[config.mk]
export PLATFORM = asap7
export DESIGN_NAME = uart_rx
export DESIGN_NICKNAME = d
export VERILOG_FILES = /design/src/rtl/uart_rx_pkg.sv /design/src/rtl/uart_rx_fifo.sv /design/src/rtl/uart_rx.sv
export SDC_FILE = /design/constraint.sdc
export NUM_CORES = 1
export LEC_CHECK = 0
export BUFFER_PORTS_ARGS = -buffer_cell BUFx3_ASAP7_75t_R
export CORE_MARGIN = 1
export CORE_UTILIZATION = 55
export CORNER = BC
export CTS_CLUSTER_DIAMETER = 25
export DETAILED_ROUTE_END_ITERATION = 8
export PLACE_DENSITY = 0.78
export SYNTH_ARGS = -nofsm -noshare
export SYNTH_HDL_FRONTEND = slang
export SYNTH_SLANG_ARGS = --single-unit
[constraint.sdc]
# times in ps, capacitances in fF
create_clock -name clk -period 200 [get_ports clk]
set_input_delay 40 -clock clk [delete_from_list [all_inputs] [get_ports clk]]
set_output_delay 40 -clock clk [all_outputs]
set_load 5 [all_outputs]
[src/rtl/uart_rx_pkg.sv]
// Shared definitions for the UART receive path.
// - Memory-map constants for the UART transmit and receive registers.
// - 2-bit state encoding of the receiver FSM.
package uart_rx_pkg;

    // Memory map: the existing transmit register plus the receive data and status words.
    localparam logic [31:0] UART_ADDR      = 32'h1000_0000;
    localparam logic [31:0] UART_RX_ADDR   = 32'h1000_0004;
    localparam logic [31:0] UART_STAT_ADDR = 32'h1000_0008;

    typedef enum logic [1:0] {
        RX_IDLE  = 2'b00,
        RX_START = 2'b01,
        RX_DATA  = 2'b10,
        RX_STOP  = 2'b11
    } rx_state_t;

endpackage

[src/rtl/uart_rx_fifo.sv]
// Small first-word-fall-through FIFO holding received bytes.
// Ports:
//   clk, rst_n      clock, synchronous active-low reset
//   push, push_data write request and byte
//   pop             retire the head entry (ignored when empty)
//   head            head entry, zero when empty (combinational)
//   empty, full     occupancy status
//   push_drop       a push was refused because the FIFO was full with no pop
module uart_rx_fifo #(
    parameter int WIDTH = 8,
    parameter int DEPTH = 4
) (
    input  logic             clk,
    input  logic             rst_n,
    input  logic             push,
    input  logic [WIDTH-1:0] push_data,
    input  logic             pop,
    output logic [WIDTH-1:0] head,
    output logic             empty,
    output logic             full,
    output logic             push_drop
);
    import uart_rx_pkg::*;

    localparam int AW = $clog2(DEPTH);

    logic [WIDTH-1:0] r_mem [DEPTH];
    logic [AW-1:0]    r_wptr;
    logic [AW-1:0]    r_rptr;
    logic [AW:0]      r_count;

    logic w_do_push;
    logic w_do_pop;

    // Push/pop qualification: a pop frees the slot that a push into a full FIFO needs.
    always_comb begin
        w_do_pop  = pop && (r_count != {(AW+1){1'b0}});
        w_do_push = push && ((r_count != (AW+1)'(DEPTH)) || w_do_pop);
        push_drop = push && !w_do_push;
        empty     = (r_count == {(AW+1){1'b0}});
        full      = (r_count == (AW+1)'(DEPTH));
        if (empty) begin
            head = {WIDTH{1'b0}};
        end else begin
            head = r_mem[r_rptr];
        end
    end

    // Storage, pointers and occupancy count.
    always_ff @(posedge clk) begin
        if (!rst_n) begin
            for (int i = 0; i < DEPTH; i++) begin
                r_mem[i] <= {WIDTH{1'b0}};
            end
            r_wptr  <= {AW{1'b0}};
            r_rptr  <= {AW{1'b0}};
            r_count <= {(AW+1){1'b0}};
        end else begin
            if (w_do_push) begin
                r_mem[r_wptr] <= push_data;
                r_wptr        <= r_wptr + {{(AW-1){1'b0}}, 1'b1};
            end
            if (w_do_pop) begin
                r_rptr <= r_rptr + {{(AW-1){1'b0}}, 1'b1};
            end
            case ({w_do_push, w_do_pop})
                2'b10:   r_count <= r_count + {{AW{1'b0}}, 1'b1};
                2'b01:   r_count <= r_count - {{AW{1'b0}}, 1'b1};
                default: r_count <= r_count;
            endcase
        end
    end

endmodule

[src/rtl/uart_rx.sv]
// 8N1 UART receiver with a FWFT receive FIFO and sticky error flags.
// Ports:
//   clk, rst_n   clock, synchronous active-low reset
//   uart_rx_in   asynchronous serial line, idle high
//   rx_pop       retire the FIFO head this cycle
//   err_clr      clear frame_err and overrun
//   rx_data      FIFO head byte, 8'h00 when empty
//   rx_valid     FIFO not empty
//   rx_full      FIFO full
//   frame_err    sticky: a stop bit was sampled low
//   overrun      sticky: a byte arrived while the FIFO was full
module uart_rx #(
    parameter int CLK_FREQ   = 50000000,
    parameter int BAUD_RATE  = 115200,
    parameter int FIFO_DEPTH = 4
) (
    input  logic       clk,
    input  logic       rst_n,
    input  logic       uart_rx_in,
    input  logic       rx_pop,
    input  logic       err_clr,
    output logic [7:0] rx_data,
    output logic       rx_valid,
    output logic       rx_full,
    output logic       frame_err,
    output logic       overrun
);
    import uart_rx_pkg::*;

    localparam int CLKS_PER_BIT = CLK_FREQ / BAUD_RATE;
    localparam int HALF_BIT     = CLKS_PER_BIT / 2;
    localparam int CW           = $clog2(CLKS_PER_BIT);

    logic            r_sync1;
    logic            r_sync2;
    rx_state_t       r_state;
    logic [CW-1:0]   r_cnt;
    logic [2:0]      r_idx;
    logic [7:0]      r_shift;
    logic            r_brk;
    logic            r_frame_err;
    logic            r_overrun;

    rx_state_t       w_state_nxt;
    logic [CW-1:0]   w_cnt_nxt;
    logic [2:0]      w_idx_nxt;
    logic [7:0]      w_shift_nxt;
    logic            w_brk_nxt;
    logic            w_push;
    logic            w_ferr_set;
    logic            w_rxs;
    logic            w_empty;
    logic            w_push_drop;

    assign w_rxs = r_sync2;

    // Two-flop synchroniser; resets to the idle-high line level.
    always_ff @(posedge clk) begin
        if (!rst_n) begin
            r_sync1 <= 1'b1;
            r_sync2 <= 1'b1;
        end else begin
            r_sync1 <= uart_rx_in;
            r_sync2 <= r_sync1;
        end
    end

    // Receiver FSM state and datapath registers.
    always_ff @(posedge clk) begin
        if (!rst_n) begin
            r_state <= RX_IDLE;
            r_cnt   <= {CW{1'b0}};
            r_idx   <= 3'd0;
            r_shift <= 8'h00;
            r_brk   <= 1'b0;
        end else begin
            r_state <= w_state_nxt;
            r_cnt   <= w_cnt_nxt;
            r_idx   <= w_idx_nxt;
            r_shift <= w_shift_nxt;
            r_brk   <= w_brk_nxt;
        end
    end

    // Next-state logic. The push is issued combinationally so the byte lands in
    // the FIFO on the stop-sample edge itself.
    always_comb begin
        w_state_nxt = r_state;
        w_cnt_nxt   = r_cnt + {{(CW-1){1'b0}}, 1'b1};
        w_idx_nxt   = r_idx;
        w_shift_nxt = r_shift;
        w_brk_nxt   = r_brk;
        w_push      = 1'b0;
        w_ferr_set  = 1'b0;
        case (r_state)
            RX_IDLE: begin
                w_cnt_nxt = {CW{1'b0}};
                if (!w_rxs) begin
                    w_state_nxt = RX_START;
                end else begin
                    w_state_nxt = RX_IDLE;
                end
            end
            RX_START: begin
                // Mid-bit check of the start bit filters short glitches.
                if (r_cnt == CW'(HALF_BIT - 1)) begin
                    w_cnt_nxt = {CW{1'b0}};
                    w_idx_nxt = 3'd0;
                    if (w_rxs) begin
                        w_state_nxt = RX_IDLE;
                    end else begin
                        w_state_nxt = RX_DATA;
                    end
                end else begin
                    w_state_nxt = RX_START;
                end
            end
            RX_DATA: begin
                if (r_cnt == CW'(CLKS_PER_BIT - 1)) begin
                    w_cnt_nxt          = {CW{1'b0}};
                    w_shift_nxt[r_idx] = w_rxs;
                    if (r_idx == 3'd7) begin
                        w_state_nxt = RX_STOP;
                    end else begin
                        w_idx_nxt = r_idx + 3'd1;
                    end
                end else begin
                    w_state_nxt = RX_DATA;
                end
            end
            RX_STOP: begin
                w_cnt_nxt = {CW{1'b0}};
                if (r_brk) begin
                    // Wait out a held-low line so a break cannot start a new frame.
                    if (w_rxs) begin
                        w_brk_nxt   = 1'b0;
                        w_state_nxt = RX_IDLE;
                    end else begin
                        w_state_nxt = RX_STOP;
                    end
                end else if (r_cnt == CW'(CLKS_PER_BIT - 1)) begin
                    if (w_rxs) begin
                        w_push      = 1'b1;
                        w_state_nxt = RX_IDLE;
                    end else begin
                        w_ferr_set  = 1'b1;
                        w_brk_nxt   = 1'b1;
                        w_state_nxt = RX_STOP;
                    end
                end else begin
                    w_cnt_nxt   = r_cnt + {{(CW-1){1'b0}}, 1'b1};
                    w_state_nxt = RX_STOP;
                end
            end
            default: begin
                w_state_nxt = RX_IDLE;
                w_cnt_nxt   = {CW{1'b0}};
                w_brk_nxt   = 1'b0;
            end
        endcase
    end

    // Sticky error flags; a new error event wins over err_clr.
    always_ff @(posedge clk) begin
        if (!rst_n) begin
            r_frame_err <= 1'b0;
            r_overrun   <= 1'b0;
        end else begin
            if (w_ferr_set) begin
                r_frame_err <= 1'b1;
            end else if (err_clr) begin
                r_frame_err <= 1'b0;
            end else begin
                r_frame_err <= r_frame_err;
            end
            if (w_push_drop) begin
                r_overrun <= 1'b1;
            end else if (err_clr) begin
                r_overrun <= 1'b0;
            end else begin
                r_overrun <= r_overrun;
            end
        end
    end

    uart_rx_fifo #(
        .WIDTH (8),
        .DEPTH (FIFO_DEPTH)
    ) u_fifo (
        .clk       (clk),
        .rst_n     (rst_n),
        .push      (w_push),
        .push_data (w_shift_nxt),
        .pop       (rx_pop),
        .head      (rx_data),
        .empty     (w_empty),
        .full      (rx_full),
        .push_drop (w_push_drop)
    );

    assign rx_valid  = !w_empty;
    assign frame_err = r_frame_err;
    assign overrun   = r_overrun;

endmodule

[asap7_excerpts/config.mk]
# From asap7/config.mk (excerpt)
# A value set with ?= is a default, which the design's own settings replace.
export DONT_USE_CELLS          = *x1p*_ASAP7* *xp*_ASAP7*
export DONT_USE_CELLS          += SDF* ICG*
export IO_PLACER_H             ?= M4
export IO_PLACER_V             ?= M5
export MIN_ROUTING_LAYER       ?= M2
export MIN_CLK_ROUTING_LAYER   ?= M4
export MAX_ROUTING_LAYER       ?= M7
[asap7_excerpts/tech.lef]
# From asap7/lef/asap7_tech_1x_201209.lef (excerpt)
LAYER M2
  TYPE ROUTING ;
  DIRECTION HORIZONTAL ;
  WIDTH 0.018 ;
  PITCH 0.045 0.036 ;
END M2
LAYER M3
  TYPE ROUTING ;
  DIRECTION VERTICAL ;
  PITCH 0.036 ;
  WIDTH 0.018 ;
END M3
LAYER M4
  TYPE ROUTING ;
  DIRECTION HORIZONTAL ;
  PITCH 0.048 ;
  WIDTH 0.024 ;
END M4
LAYER M5
  TYPE ROUTING ;
  DIRECTION VERTICAL ;
  PITCH 0.048 ;
  WIDTH 0.024 ;
END M5
LAYER M6
  TYPE ROUTING ;
  DIRECTION HORIZONTAL ;
  PITCH 0.064 ;
  WIDTH 0.032 ;
END M6
LAYER M7
  TYPE ROUTING ;
  DIRECTION VERTICAL ;
  PITCH 0.064 ;
  WIDTH 0.032 ;
  TYPE ROUTING ;
  DIRECTION VERTICAL ;
END M7
# From asap7/lef/asap7sc7p5t_28_R_1x_220121a.lef (excerpt)
SITE asap7sc7p5t
  CLASS CORE ;
  SIZE 0.054 BY 0.270 ;
END asap7sc7p5t
[asap7_excerpts/setRC.tcl]
# From asap7/setRC.tcl (excerpt)
# Resistance in kohm and capacitance in fF, per um of wire. Final timing uses extracted values instead.
set_layer_rc -layer M2 -resistance 4.62311E-02 -capacitance 1.84542E-01
set_layer_rc -layer M3 -resistance 3.63251E-02 -capacitance 1.53955E-01
set_layer_rc -layer M4 -resistance 2.03083E-02 -capacitance 1.89434E-01
set_layer_rc -layer M5 -resistance 1.93005E-02 -capacitance 1.71593E-01
set_layer_rc -layer M6 -resistance 1.18619E-02 -capacitance 1.76146E-01
set_layer_rc -layer M7 -resistance 1.25311E-02 -capacitance 1.47030E-01
set_wire_rc -signal -resistance 3.23151E-02 -capacitance 1.73323E-01
set_wire_rc -clock -resistance 5.13971E-02 -capacitance 1.44549E-01
[asap7_excerpts/cells.lib]
/* Parts of the Liberty data used for synthesis and timing (excerpt, values as in the source). It
   holds, for a selection of cell families, the type with the most total area after synthesis (run
   1). It also covers part of the worst setup path after layout (run 1). Delay tables are given for
   some arcs of that path, cut to the rows and columns near its slews and loads. Of an arc's
   conditions, only those that set its delay on the path are kept. All files have the units and
   conditions of the first. Other cells, attributes and tables are omitted. */
/* asap7/lib/NLDM/asap7sc7p5t_INVBUF_RVT_FF_nldm_220122.lib.gz */
library (asap7sc7p5t_INVBUF_RVT_FF_nldm_211120) {
  delay_model : table_lookup;
  capacitive_load_unit (1,ff);
  leakage_power_unit : "1pW";
  time_unit : "1ps";
  voltage_unit : "1V";
  nom_temperature : 0;
  nom_voltage : 0.77;
  operating_conditions (PVT_0P77V_0C) {
    process : 1;
    temperature : 0;
    voltage : 0.77;
  }
  lu_table_template (delay_template_7x7_x1) {
    variable_1 : input_net_transition;
    variable_2 : total_output_net_capacitance;
  }
  cell (BUFx3_ASAP7_75t_R) {
    area : 0.08748;
    pin (Y) {
      direction : output;
      function : "A";
      max_capacitance : 92.16;
      timing () {
        related_pin : "A";
        timing_sense : positive_unate;
        timing_type : combinational;
        cell_fall (delay_template_7x7_x1) {
          index_1 ("5, 10, 20, 40");
          index_2 ("1.44, 2.88, 5.76");
          values ( \
            "12.1753, 13.7857, 16.5021", \
            "13.7892, 15.4008, 18.1104", \
            "16.8735, 18.4813, 21.196", \
            "21.4569, 23.1935, 26.0286" \
          );
        }
      }
    }
    pin (A) {
      direction : input;
      capacitance : 0.693513;
      rise_capacitance : 0.693366;
      fall_capacitance : 0.693513;
    }
  }
  cell (INVx1_ASAP7_75t_R) {
    area : 0.04374;
    pin (Y) {
      direction : output;
      function : "!A";
      max_capacitance : 46.08;
      timing () {
        related_pin : "A";
        timing_sense : negative_unate;
        timing_type : combinational;
        cell_fall (delay_template_7x7_x1) {
          index_1 ("10, 20");
          index_2 ("1.44, 2.88");
          values ( \
            "7.93671, 11.3697", \
            "10.1602, 14.3589" \
          );
        }
      }
    }
    pin (A) {
      direction : input;
      capacitance : 0.683716;
      rise_capacitance : 0.683678;
      fall_capacitance : 0.683716;
    }
  }
}
/* asap7/lib/NLDM/asap7sc7p5t_OA_RVT_FF_nldm_211120.lib.gz */
library (asap7sc7p5t_OA_RVT_FF_nldm_211120) {
  lu_table_template (delay_template_7x7_x1) {
    variable_1 : input_net_transition;
    variable_2 : total_output_net_capacitance;
  }
  cell (OA21x2_ASAP7_75t_R) {
    area : 0.10206;
    pin (Y) {
      direction : output;
      function : "(A1 * B) + (A2 * B)";
      max_capacitance : 92.16;
      timing () {
        related_pin : "B";
        timing_sense : positive_unate;
        timing_type : combinational;
        when : "(A1 * A2)";
        cell_fall (delay_template_7x7_x1) {
          index_1 ("10, 20");
          index_2 ("1.44, 2.88, 5.76");
          values ( \
            "14.1352, 16.1933, 19.8461", \
            "17.1927, 19.2881, 22.9558" \
          );
        }
      }
    }
    pin (A1) {
      direction : input;
      capacitance : 0.618357;
      rise_capacitance : 0.61012;
      fall_capacitance : 0.618357;
    }
    pin (A2) {
      direction : input;
      capacitance : 0.64849;
      rise_capacitance : 0.64849;
      fall_capacitance : 0.648421;
    }
    pin (B) {
      direction : input;
      capacitance : 0.636321;
      rise_capacitance : 0.636321;
      fall_capacitance : 0.629252;
    }
  }
  cell (OAI21x1_ASAP7_75t_R) {
    area : 0.11664;
    leakage_power () {
      value : 91.5746;
    }
    pin (Y) {
      direction : output;
      function : "(!A1 * !A2) + (!B)";
      max_capacitance : 46.08;
    }
    pin (A1) {
      direction : input;
      capacitance : 1.23921;
      rise_capacitance : 1.23921;
      fall_capacitance : 1.22492;
    }
    pin (A2) {
      direction : input;
      capacitance : 1.07892;
      rise_capacitance : 1.07761;
      fall_capacitance : 1.07892;
    }
    pin (B) {
      direction : input;
      capacitance : 1.37889;
      rise_capacitance : 1.37827;
      fall_capacitance : 1.37889;
    }
  }
}
/* asap7/lib/NLDM/asap7sc7p5t_SIMPLE_RVT_FF_nldm_211120.lib.gz */
library (asap7sc7p5t_SIMPLE_RVT_FF_nldm_250407) {
  lu_table_template (delay_template_7x7) {
    variable_1 : input_net_transition;
    variable_2 : total_output_net_capacitance;
  }
  cell (AND3x1_ASAP7_75t_R) {
    area : 0.08748;
    cell_leakage_power : 64.4823;
    leakage_power () {
      value : 64.4823;
    }
    pin (Y) {
      direction : output;
      function : "(A * B * C)";
      max_capacitance : 46.08;
    }
    pin (A) {
      direction : input;
      capacitance : 0.653322;
      rise_capacitance : 0.652422;
      fall_capacitance : 0.653322;
    }
    pin (B) {
      direction : input;
      capacitance : 0.612447;
      rise_capacitance : 0.612447;
      fall_capacitance : 0.601276;
    }
    pin (C) {
      direction : input;
      capacitance : 0.645417;
      rise_capacitance : 0.645417;
      fall_capacitance : 0.633478;
    }
  }
  cell (NAND2x1_ASAP7_75t_R) {
    area : 0.08748;
    cell_leakage_power : 73.0228;
    leakage_power () {
      value : 73.0228;
    }
    pin (Y) {
      direction : output;
      function : "(!A) + (!B)";
      max_capacitance : 46.08;
    }
    pin (A) {
      direction : input;
      capacitance : 1.07898;
      rise_capacitance : 1.07898;
      fall_capacitance : 1.04531;
    }
    pin (B) {
      direction : input;
      capacitance : 1.08055;
      rise_capacitance : 1.07894;
      fall_capacitance : 1.08055;
    }
  }
  cell (OR3x1_ASAP7_75t_R) {
    area : 0.08748;
    cell_leakage_power : 72.8067;
    leakage_power () {
      value : 72.8067;
    }
    pin (Y) {
      direction : output;
      function : "(A) + (B) + (C)";
      max_capacitance : 46.08;
      timing () {
        related_pin : "B";
        timing_sense : positive_unate;
        timing_type : combinational;
        cell_fall (delay_template_7x7) {
          index_1 ("5, 10");
          index_2 ("2.88, 5.76");
          values ( \
            "26.0397, 33.4254", \
            "27.0857, 34.4821" \
          );
        }
      }
    }
    pin (A) {
      direction : input;
      capacitance : 0.653695;
      rise_capacitance : 0.653695;
      fall_capacitance : 0.652467;
    }
    pin (B) {
      direction : input;
      capacitance : 0.613187;
      rise_capacitance : 0.60146;
      fall_capacitance : 0.613187;
    }
    pin (C) {
      direction : input;
      capacitance : 0.646268;
      rise_capacitance : 0.633163;
      fall_capacitance : 0.646268;
    }
  }
}
/* asap7/lib/NLDM/asap7sc7p5t_SEQ_RVT_FF_nldm_220123.lib */
library (asap7sc7p5t_SEQ_RVT_FF_nldm_220123) {
  lu_table_template (delay_template_7x7) {
    variable_1 : input_net_transition;
    variable_2 : total_output_net_capacitance;
  }
  cell (DFFHQNx1_ASAP7_75t_R) {
    area : 0.2916;
    leakage_power () {
      value : 150.698;
    }
    pin (QN) {
      direction : output;
      function : "IQN";
      max_capacitance : 46.08;
      timing () {
        related_pin : "CLK";
        timing_sense : non_unate;
        timing_type : rising_edge;
        cell_rise (delay_template_7x7) {
          index_1 ("20, 40");
          index_2 ("0.72, 1.44, 2.88");
          values ( \
            "37.8917, 41.225, 46.6707", \
            "41.5975, 44.9369, 50.3807" \
          );
        }
      }
    }
    pin (CLK) {
      direction : input;
      capacitance : 0.52201;
      rise_capacitance : 0.517449;
      fall_capacitance : 0.52201;
    }
    pin (D) {
      direction : input;
      capacitance : 0.62135;
      rise_capacitance : 0.62135;
      fall_capacitance : 0.619256;
    }
    ff (IQN,IQNN) {
      clocked_on : "CLK";
      next_state : "!D";
    }
  }
}
**Cells and area after synthesis (run 1), for the excerpt's cell types**

Instances and area:

| library cell | number | total area (sq um) |
|---|---|---|
| DFFHQNx1 | 68 | 19.829 |
| AND3x1 | 32 | 2.799 |
| OR3x1 | 32 | 2.799 |
| NAND2x1 | 30 | 2.624 |
| OAI21x1 | 21 | 2.449 |
| INVx1 | 41 | 1.793 |
| OA21x2 | 17 | 1.735 |
| BUFx3 | 3 | 0.262 |
| other types (19) | 154 | 15.936 |
| all cells | 398 | 50.228 |

**Slew, load and delay along the final worst setup path (run 1)**

Loads are pin plus wire capacitance. Wire resistance can move a delay away from a plain table lookup.

- Kind: register -> output
- Launch clock arrival: 46.9 ps

Arcs:

| library cell | timing arc | edge in and out | wire delay to the input (ps) | input slew (ps) | fanout | load capacitance (fF) | cell delay (ps) |
|---|---|---|---|---|---|---|---|
| DFFHQNx1 | CLK->QN | rise->rise | 0.0 | 28.2 | 2 | 1.56 | 43.1 |
| INVx1 | A->Y | rise->fall | 0.1 | 18.0 | 2 | 1.45 | 9.7 |
| BUFx3 | A->Y | fall->fall | 0.1 | 11.8 | 2 | 1.50 | 14.4 |
| OR3x1 | B->Y | fall->fall | 0.1 | 6.0 | 3 | 3.01 | 26.5 |
| BUFx3 | A->Y | fall->fall | 0.2 | 20.1 | 4 | 4.05 | 19.5 |
| OA21x2 | B->Y | fall->fall | 0.4 | 10.7 | 1 | 1.44 | 14.3 |
| BUFx6f | A->Y | fall->fall | 0.1 | 8.1 | 1 | 5.10 | 13.8 |

- Arrival: 189.6 ps
- Required time: 160.0 ps
- Path slack: -29.6 ps

==> results.md, run 1 <==
* M2 Wirelength at between 300 and 400 µm
* Rows at 35
* Max-Cap Viols at 0
* Status: complete, but fails checks
* Mapped Nets at 403
* Worst-Margin Slew at 60.5 ps
* Crit-path cells: INVx1, BUFx3, OR3x1, BUFx3, OA21x2, BUFx6f
* Clock Tree Root: BUFx2
* WHS at 3.12 ps
* Routability cong. at between 0.5 and 0.6
* Failing checks: setup timing
* Clock latency on the worst-skew pair at 47 ps
* Die width at 11.6 µm
* Largest family of logic cells by synthesized area: simple AND/OR/NAND/NOR gates
* Gr ovfl total at 0
* Complex-gate fraction of the synthesized area at 0.216
* M4 WL at 61 µm
* Power per cell area at 15400 nW/µm²
* Sequential Area at 19.9 µm²
* Hold Path Class: in2reg
* Endpoints failing setup at 30
* WP data arrival at between 150 and 200 ps
* Die outline height at 11.6 µm
* Mapped Area at 50.2 µm²
* DRC viols at 0
* Adder-cell share of the synthesized area at 0
* YS warnings at 1
* Hold_sp: uart_rx_in
* Initial Util at 0.559
* CP max-delay cell: DFFHQNx1
* Hold EP: r_sync1
* Largest net degree at the start of global routing at 33
* Detailed-placement wirelength estimate at 647 µm
* Most frequent cells in the layout: DFFHQNx1 (66), BUFx3 (62), INVx1 (41)
* Most common cell after layout, fill and taps aside: DFFHQNx1
* CP Capture Type: output port
* CP Max Fanout at 4
* R2R Setup Slk at -9 ps
* CP Class: reg2out
* CTS buffer count at 9
* XOR/XNOR share of the synthesized area at 0.0160
* Comb pwr share at 0.033
* Worst hold stages at 2
* DRT antenna net count at 0
* I/O Pins at 17
* Skew final at 3.92 ps
* Placed cells at 502
* Drt via density at 6.76
* DR WL/cell at 1.68 µm
* Achievable Freq at 4.35 GHz
* Max Transition Viols Final at 0
* Nets at 471
* GRT Total Usage at 0.0844
* Pre-CTS setup slack at -8.87 ps
* CTS sink cnt at 68
* Switching Share at 0.250
* M3 Wirelength at approximately 500 µm
* Sequential share of the synthesized area at 0.395
* Share of layout cells above drive strength 1 at 0.403
* Critical Path Source Type: flip-flop
* Period utilization at 1.15
* Static leakage at 45.9 nW
* Layout area overhead at 21.2%
* Fin area at between 60 and 70 µm²
* #FFs+latches synth at 68
* Placed cell area at 55.5 µm²
* Net load switching power at 0.235 mW
* DRT iter0 DRCs at 73
* Reg2reg path depth at 6
* Gate Count Post-Synth at about 400
* Critical R2R Launch: r_state[0]
* Synth unique cells at 27
* H-tree levels at 3
* Setup TNS Final at -352 ps
* RSZ-0062 raised after global routing: yes
* FF-to-FF End: u_fifo.r_mem[3][3]
* Simple-gate share of the synthesized area at 0.297
* Core Region at 89.8 µm²
* Drt total wl at 911 µm
* Setup slack after layout at -29.6 ps
* I/O Buffers at 16
* Internal power at between 0.7 and 0.8 mW
* Final non-filler cell total at 541
* Worst Path Required at 160 ps
* Peak VDD IR at 6.18 mV
* CTS Buffer Depth at 2
* Drt first pass iters at 3
* Vias in the first global route at 3439
* N_diodes at 0
* CTS tree: done
* Seq pwr share at 0.545
* Via count at 3659
* Fin. Hold Viols at 0
* Slew headroom at 0.811
* Clk pwr share at 0.422
* Area of the multi-input gates at approximately 27 µm²
* Reg clk slew, reported paths at 28 ps
* Critical Path Max Stage Delay at approximately 43 ps
* Worst path most repeated cell: BUFx3
* # fillers at between 400 and 500
* First-pass GRT wire length at 1500 µm
* Final min period at between 200 and 250 ps
* Avg Cell Area, Syn at approximately 0.13 µm²
* Die area at 134 µm²
[sequential cells by signal (all words and copies together), names as in the netlist, named ones only]
name            cells
frame_err           1
overrun             1
r_brk               1
r_cnt               9
r_idx               3
r_shift             8
r_state             2
r_sync1             1
r_sync2             1
u_fifo.r_count      3
u_fifo.r_mem       32
u_fifo.r_rptr       2
u_fifo.r_wptr       2
[synthesized netlist by cell type]
| master | instances | area, µm² |
|---|---|---|
| DFFHQNx1 | 68 | 19.8 |
| INVx1 | 41 | 1.79 |
| OR3x1 | 32 | 2.80 |
| NAND2x2 | 1 | 0.146 |
| NOR2x1 | 12 | 1.05 |
| AND5x1 | 4 | 0.467 |
| BUFx3 | 3 | 0.262 |
| AND2x2 | 25 | 2.19 |
| BUFx6f | 3 | 0.437 |
| OA21x2 | 17 | 1.74 |
| OAI21x1 | 21 | 2.45 |
| XOR2x2 | 2 | 0.321 |
| OR4x1 | 7 | 0.714 |
| AOI21x1 | 9 | 1.05 |
| BUFx4f | 2 | 0.233 |
| BUFx2 | 15 | 1.09 |
| XNOR2x2 | 3 | 0.481 |
| NAND3x1 | 2 | 0.321 |
| AO32x1 | 2 | 0.233 |
| OAI22x1 | 10 | 1.46 |
| AND4x1 | 10 | 1.02 |
| AO21x2 | 4 | 0.408 |
| NAND2x1 | 30 | 2.62 |
| OR2x2 | 9 | 0.787 |
| AO21x1 | 15 | 1.31 |
| AND3x1 | 32 | 2.80 |
| OA211x2 | 19 | 2.22 |
[critical path: cells and delay by family (launching register included)]
family	cells	cell delay, ps
buffers and inverters	4	57
DFF	1	43
AOI/OAI and AO/OA	1	14
and+or+nand+nor	1	27
[final cells by class]
type,instances,area share
Multi-Input combinational cell,267,0.450
Timing Repair Buffer,79,0.131
Inverter,41,0.0295
Clock inverter,5,0.00790
Clock buffer,11,0.0218
Sequential cell,68,0.326
Tap cell,70,0.0335
[layer usage]
metal	global-route usage	vias up	part of all wire
M5	0.0225	0	0.019
M7	0	-	0
M2	0.181	1982	0.38
M6	0	0	0
M1	-	1512	-
M3	0.185	146	0.53
M4	0.0193	19	0.067
[how the worst max path moves through the flow]
stage               cells past startpoint                 end               from
floorplan                               7  u_fifo.r_mem[3][0]            r_sync2
global placement                        7  u_fifo.r_mem[1][5]         r_state[0]
detailed placement                      6  u_fifo.r_mem[2][5]         r_state[0]
CTS                                     6          rx_data[6]  u_fifo.r_count[0]
global route                            6          rx_data[6]  u_fifo.r_count[0]
finish                                  6          rx_data[6]  u_fifo.r_count[0]
[repair_timing]
| item | 4_1_cts | 5_1_grt |
|---|---|---|
| hold buffers | 0 | 0 |
| setup buffers | 10 | 11 |
| pin swaps | 17 | 19 |
| gates cloned | 1 | 1 |
| endpoints found under the setup margin | 42 | 47 |
| resized for setup | 26 | 9 |
[metrics by stage]
| step | utilization | total power [mW] |
|---|---|---|
| floorplan | - | 0.554 |
| global placement | 0.618 | 0.559 |
| detailed placement | 0.618 | 0.560 |
| CTS | 0.661 | 0.936 |
| global route | 0.678 | 0.957 |
| finish | 0.678 | 0.937 |
[logic make-up after synthesis]
group,Yosys count
AND/OR/NAND/NOR,164
AO/OA/AOI/OAI,97
flip-flops,68
buffers and inverters,64
XOR/XNOR,5
[power by group through the flow]
stage	Sequential, mW	Clock [mW]	Combinational (mW)
6_report	0.511	0.396	0.0305
5_1_grt	0.512	0.414	0.0317
4_1_cts	0.511	0.396	0.0282
3_5_place_dp	0.532	0	0.0276
3_3_place_gp	0.532	0	0.0274
2_1_floorplan	0.532	0	0.0222
(Power assumes the default switching activity.)
==> run 2, diff against run 1 <==
Settings changed: SETUP_SLACK_MARGIN set to 15.0.
==> results.md, run 2 (synthesis results as in run 1) <==
* M3 Use GR at 0.194 (+0.00934)
* Reg2reg path depth at 6 (unchanged)
* DRT antenna net count at 0 (unchanged)
* Hold_sp: uart_rx_in
* Most common cell after layout, fill and taps aside: DFFHQNx1
* Drt first pass iters at 3 (unchanged)
* Cts hold-fix bufs at 0 (unchanged)
* CTS tree: done
* Endpoints failing setup at 20 (-33%)
* DR WL/cell at 1.73 µm (+2.5%)
* Grt M4 use at 0.0175 (-0.00178)
* Gr ovfl total at 0 (unchanged)
* Achievable Freq at 4.36 GHz (+0.22%)
* Die area at 134 µm² (unchanged)
* Core Region at 89.8 µm² (unchanged)
* Power per cell area at 15800 nW/µm² (+2.9%)
* Switching Share at 0.226 (-0.0239)
* Worst Path Required at 160 ps (about the same)
* Rows at 35 (unchanged)
* Seq pwr share at 0.520 (-0.025)
* CP Class: reg2out
* CP max-delay cell: DFFHQNx1
* Final min period at 229 ps (-0.495 ps)
* H-tree levels at 3 (unchanged)
* Setup TNS Final at -248 ps (+104 ps)
* Slew headroom at 0.790 (-0.0209)
* FF-to-FF End: u_fifo.r_mem[3][0]
* Max FFs per register at 32 (unchanged)
* Worst-Margin Slew at 67.2 ps (+6.69 ps)
* Static leakage at 47.8 nW (+4.3%)
* Initial Util at 0.559 (unchanged)
* First-pass GRT wire length at 1570 µm (+4.1%)
* Critical Path Source Type: flip-flop
* Status: complete, but fails checks
* Largest regs: u_fifo.r_mem (32), r_cnt (9), r_shift (8)
* Layout area overhead at 23.5%
* Fin area at 62.0 µm² (+1.9%)
* Drt via density at 6.85 (+1.2%)
* Nets at 475 (+0.85%)
* CTS buffer count at 9 (unchanged)
* Vias in the first global route at 3540 (+2.9%)
* Crit-path cells: BUFx10, NAND2x1, OA211x2, OA21x2, BUFx6f
* Reg clk slew, reported paths at 28 ps (about the same)
* Clock latency on the worst-skew pair at 47 ps (about the same)
* Internal power at 0.761 mW (+8.2%)
* Peak VDD IR at 5.96 mV (-3.5%)
* N_diodes at 0 (unchanged)
* Most Used Layer, Global Route: M3
* DRT iter0 DRCs at 107 (+47%)
* Net load switching power at 0.222 mW (-5.2%)
* Worst hold stages at 2 (unchanged)
* RSZ-0062 raised after global routing: yes
* I/O Buffers at 16 (unchanged)
* R2R Setup Slk at -4 ps (+5 ps)
* Max-Cap Viols at 0 (unchanged)
* Routability cong. at 0.515 (-9.9%)
* CTS Buffer Depth at 2 (unchanged)
* Clock Tree Root: BUFx2
* Skew final at 4.02 ps (+0.106 ps)
* Critical Path Max Stage Delay at 42 ps (about the same)
* Hold EP: r_sync1
* Placed cell area at 55.9 µm² (+0.68%)
* Placed cells at 501 (-0.20%)
* Largest net degree at the start of global routing at 33 (unchanged)
* Core Util, Final at 0.691 (+0.0128)
* Die outline height at 11.6 µm (unchanged)
* Period utilization at 1.15 (-0.00248)
* Die width at 11.6 µm (unchanged)
* Top reg by flops: u_fifo.r_mem
* Drt total wl at 939 µm (+3.1%)
* Power, Total at 0.983 mW (+4.9%)
* Most frequent cells in the layout: DFFHQNx1 (68), BUFx3 (63), INVx1 (39)
* Hold Path Class: in2reg
* Share of layout cells above drive strength 1 at 0.420 (+0.0164)
* Critical R2R Launch: r_state[0]
* DRC viols at 0 (unchanged)
* Clk pwr share at 0.447 (+0.025)
* Via count at 3724 (+1.8%)
* Failing checks: setup timing
* CTS sink cnt at 68 (unchanged)
* WP data arrival at 189 ps (about the same)
* Final non-filler cell total at 544 (+0.55%)
* WHS at 4.71 ps (+1.59 ps)
* Pre-CTS setup slack at -6.98 ps (+1.90 ps)
* I/O Pins at 17 (unchanged)
* Comb pwr share at 0.033 (about the same)
* Max Transition Viols Final at 0 (unchanged)
* Setup slack after layout at -29.1 ps (+0.495 ps)
* GRT M2 Usage at 0.183 (+0.00242)
* Detailed-placement wirelength estimate at 662 µm (+2.3%)
* Fin. Hold Viols at 0 (unchanged)
* GRT Total Usage at 0.0879 (+0.00358)
* CP Max Fanout at 32 (+28)
* CP Capture Type: output port
## run 2: cell count changes in the layout (fill, tap and decap cells not counted), moves of 2 or more
cell	change
INVx1	-2
DFFHQNx1	+2
BUFx6f	+2
INVx2	+2
AND3x4	+3
AND3x1	-2
DFFHQNx2	-2
## run 2: timing repair
action / 4_1_cts / 5_1_grt
resized for setup: 33 / 7
setup endpoints to repair: 55 / 62
gates cloned: 1 / 0
setup buffers: 16 / 11
pin swaps: 48 / 29
## run 2: worst max-delay path by stage
stage | cells past startpoint | slack (ps) | startpoint | endpoint
2_1_floorplan | 7 | -2 | r_sync2 | u_fifo.r_mem[3][0]
3_3_place_gp | 6 | -4 | r_state[0] | u_fifo.r_mem[3][5]
3_5_place_dp | 7 | -7 | r_state[0] | u_fifo.r_mem[1][5]
4_1_cts | 5 | -25 | flip-flop | rx_data[2]
5_1_grt | 5 | -33 | flip-flop | rx_data[1]
6_report | 5 | -29 | flip-flop | rx_data[2]
## run 2: power by group through the flow
stage	combinational, mW	clock (mW)	sequential, mW
after floorplan	0.0224	0	0.532
after global placement	0.0287	0	0.532
after detailed placement	0.0289	0	0.532
after CTS	0.0313	0.439	0.511
after global routing	0.0340	0.455	0.511
final	0.0329	0.439	0.511
## run 2: worst max-delay path: cells and delay by family, from the launching register on
kind            cells  cell delay (ps)
compound gates      2               45
buf+inv             2               36
simple gates        1                8
flops               1               42
## run 2: routing by layer
| metal | vias up | routed length [µm] |
|---|---|---|
| M1 | 1519 | - |
| M6 | 0 | 0 |
| M5 | 0 | 23 |
| M7 | - | 0 |
| M2 | 2039 | 352 |
| M4 | 23 | 53 |
| M3 | 143 | 510 |
## run 2: layout make-up
class | instances | area (µm²)
Timing Repair Buffer | 83 | 8.46
Fill cell | 448 | 27.8
Tap cell | 70 | 2.04
Multi-Input combinational cell | 267 | 27.8
Inverter | 41 | 1.82
Clock inverter | 3 | 0.262
Sequential cell | 68 | 19.8
Clock buffer | 12 | 1.76
==> run 3, diff against run 2 <==
Settings changed: CELL_PAD_IN_SITES_DETAIL_PLACEMENT set to 1, CELL_PAD_IN_SITES_GLOBAL_PLACEMENT set to 1, CORE_UTILIZATION 55 to 44.
==> results.md, run 3 (synthesis results as in run 1) <==
* Critical R2R Launch: r_state[0]
* Nets at 471 (-0.84%)
* Slew headroom at 0.807 (+0.0173)
* Static leakage at 47.1 nW (-1.5%)
* Kind of cell adding the most delay to the critical path: compound AO/OA/AOI/OAI gates
* I/O Pins at 17 (unchanged)
* Reg clk slew, reported paths at 18 ps (-10 ps)
* Share of layout cells above drive strength 1 at 0.427 (+0.00692)
* Power, Total at 0.908 mW (-7.7%)
* Layout area overhead at 23.1%
* Core Util, Final at 0.552 (-0.139)
* I/O Buffers at 16 (unchanged)
* Final non-filler cell total at 549 (+0.92%)
* Die area at 161 µm² (+20%)
* Status: complete, but fails checks
* Grt M4 use at 0.0184 (+0.000866)
* CP Capture Type: output port
* M3 Use GR at 0.183 (-0.0113)
* Critical Path Source Type: flip-flop
* CTS sink cnt at 68 (unchanged)
* Worst Path Required at 160 ps (about the same)
* CTS buffer count at 9 (unchanged)
* Setup slack after layout at -25.2 ps (+3.92 ps)
* DRC viols at 0 (unchanged)
* Buf/Inv on CP at 2 (unchanged)
* Most Used Layer, Global Route: M3
* Most frequent cells in the layout: DFFHQNx1 (68), BUFx3 (59), INVx1 (36)
* RSZ-0062 raised after global routing: yes
* Placed cells at 504 (+0.60%)
* Period utilization at 1.13 (-0.0196)
* Drt first pass iters at 2 (-1)
* Die width at 12.7 µm (+9.8%)
* Fin. Hold Viols at 0 (unchanged)
* CP Max Fanout at 16 (-50%)
* Critical Path Max Stage Delay at 43 ps (about the same)
* H-tree levels at 3 (unchanged)
* DRT iter0 DRCs at 62 (-42%)
* Most common cell after layout, fill and taps aside: DFFHQNx1
* Skew final at 2.91 ps (-1.11 ps)
* CP Class: reg2out
* Routability cong. at 0.545 (+5.7%)
* Achievable Freq at 4.44 GHz (+1.7%)
* N_diodes at 0 (unchanged)
* Crit-path cells: BUFx10, NAND2x1, OA211x2, OA21x2, BUFx6f
* Drt total wl at 1100 µm (+17%)
* Max Transition Viols Final at 0 (unchanged)
* Core Region at 112 µm² (+25%)
* CTS Buffer Depth at 2 (unchanged)
* Largest net degree at the start of global routing at 39 (+18%)
* Hold Path Class: in2reg
* Cts hold-fix bufs at 0 (unchanged)
* Initial Util at 0.448 (-0.111)
* Peak VDD IR at 6.02 mV (+0.95%)
* WP data arrival at 185 ps (-4 ps)
* Rows at 39 (+11%)
* DR WL/cell at 2.00 µm (+16%)
* Failing checks: setup timing
* Gr ovfl total at 0 (unchanged)
* Clock Tree Root: BUFx4
* Die outline height at 12.7 µm (+9.8%)
* Drt via density at 6.78 (-0.99%)
* # fillers at 797 (+78%)
* Pre-CTS setup slack at -6.43 ps (+0.547 ps)
* CTS tree: done
* CP max-delay cell: DFFHQNx1
* First-pass GRT wire length at 1740 µm (+11%)
* Top reg by flops: u_fifo.r_mem
* Max-Cap Viols at 0 (unchanged)
* Clock latency on the worst-skew pair at 47 ps (about the same)
* Worst-Margin Slew at 61.7 ps (-5.53 ps)
* GRT M2 Usage at 0.174 (-0.00978)
* Largest regs: u_fifo.r_mem (32), r_cnt (9), r_shift (8)
* Final min period at 225 ps (-3.92 ps)
* Via count at 3721 (-0.081%)
* Detailed-placement wirelength estimate at 751 µm (+13%)
* WHS at 4.76 ps (+0.0454 ps)
* Hold_sp: uart_rx_in
* GRT Total Usage at 0.0828 (-0.00515)
* Max FFs per register at 32 (unchanged)
* Endpoints failing setup at 23 (+15%)
* Vias in the first global route at 3613 (+2.1%)
* Power per cell area at 14700 nW/µm² (-7.4%)
* DRT antenna net count at 0 (unchanged)
run 3: metrics by stage:
stage	instance area, µm²	TNS, ps
CTS	60.5	-221
finish	61.8	-241
floorplan	50.9	-21.3
global route	61.8	-349
detailed placement	55.8	-123
global placement	55.8	-44.4
run 3: final timing paths:
kind | to | cells after the start | slack, ps
max | rx_data[5] | 5 | -25
min | r_sync1 | 2 | 5
max reg2reg | u_fifo.r_mem[3][1] | 6 | -7
min reg2reg | r_sync2 | 1 | 31
run 3: per-layer routing:
metal	routed length [µm]	up-vias
M7	0	-
M6	0	0
M5	22	0
M4	43	23
M3	610	102
M2	421	2084
M1	-	1512
run 3: layout make-up:
cell class              instances  area (µm²)  area share
clock inverters                 5       0.423     0.00684
repair buffers                 79        8.14       0.132
inverters                      41        1.90      0.0307
clock buffers                  11        1.22      0.0198
well taps                      78        2.27      0.0368
flip-flops and latches         68        19.8       0.321
multi-input cells             267        28.0       0.454
run 3: where the power goes:
part / total [mW] / switching, mW / internal, mW
Combinational: 0.0324 / 0.0198 / 0.0126
Clock: 0.363 / 0.200 / 0.163
Sequential: 0.512 / 0.000866 / 0.512
Total: 0.908 / 0.220 / 0.687
run 3: timing repair:
item | CTS | global route
setup buffers | 16 | 10
pin swaps | 49 | 23
endpoints found under the setup margin | 62 | 65
gates cloned | 1 | 2
resized for setup | 40 | 9
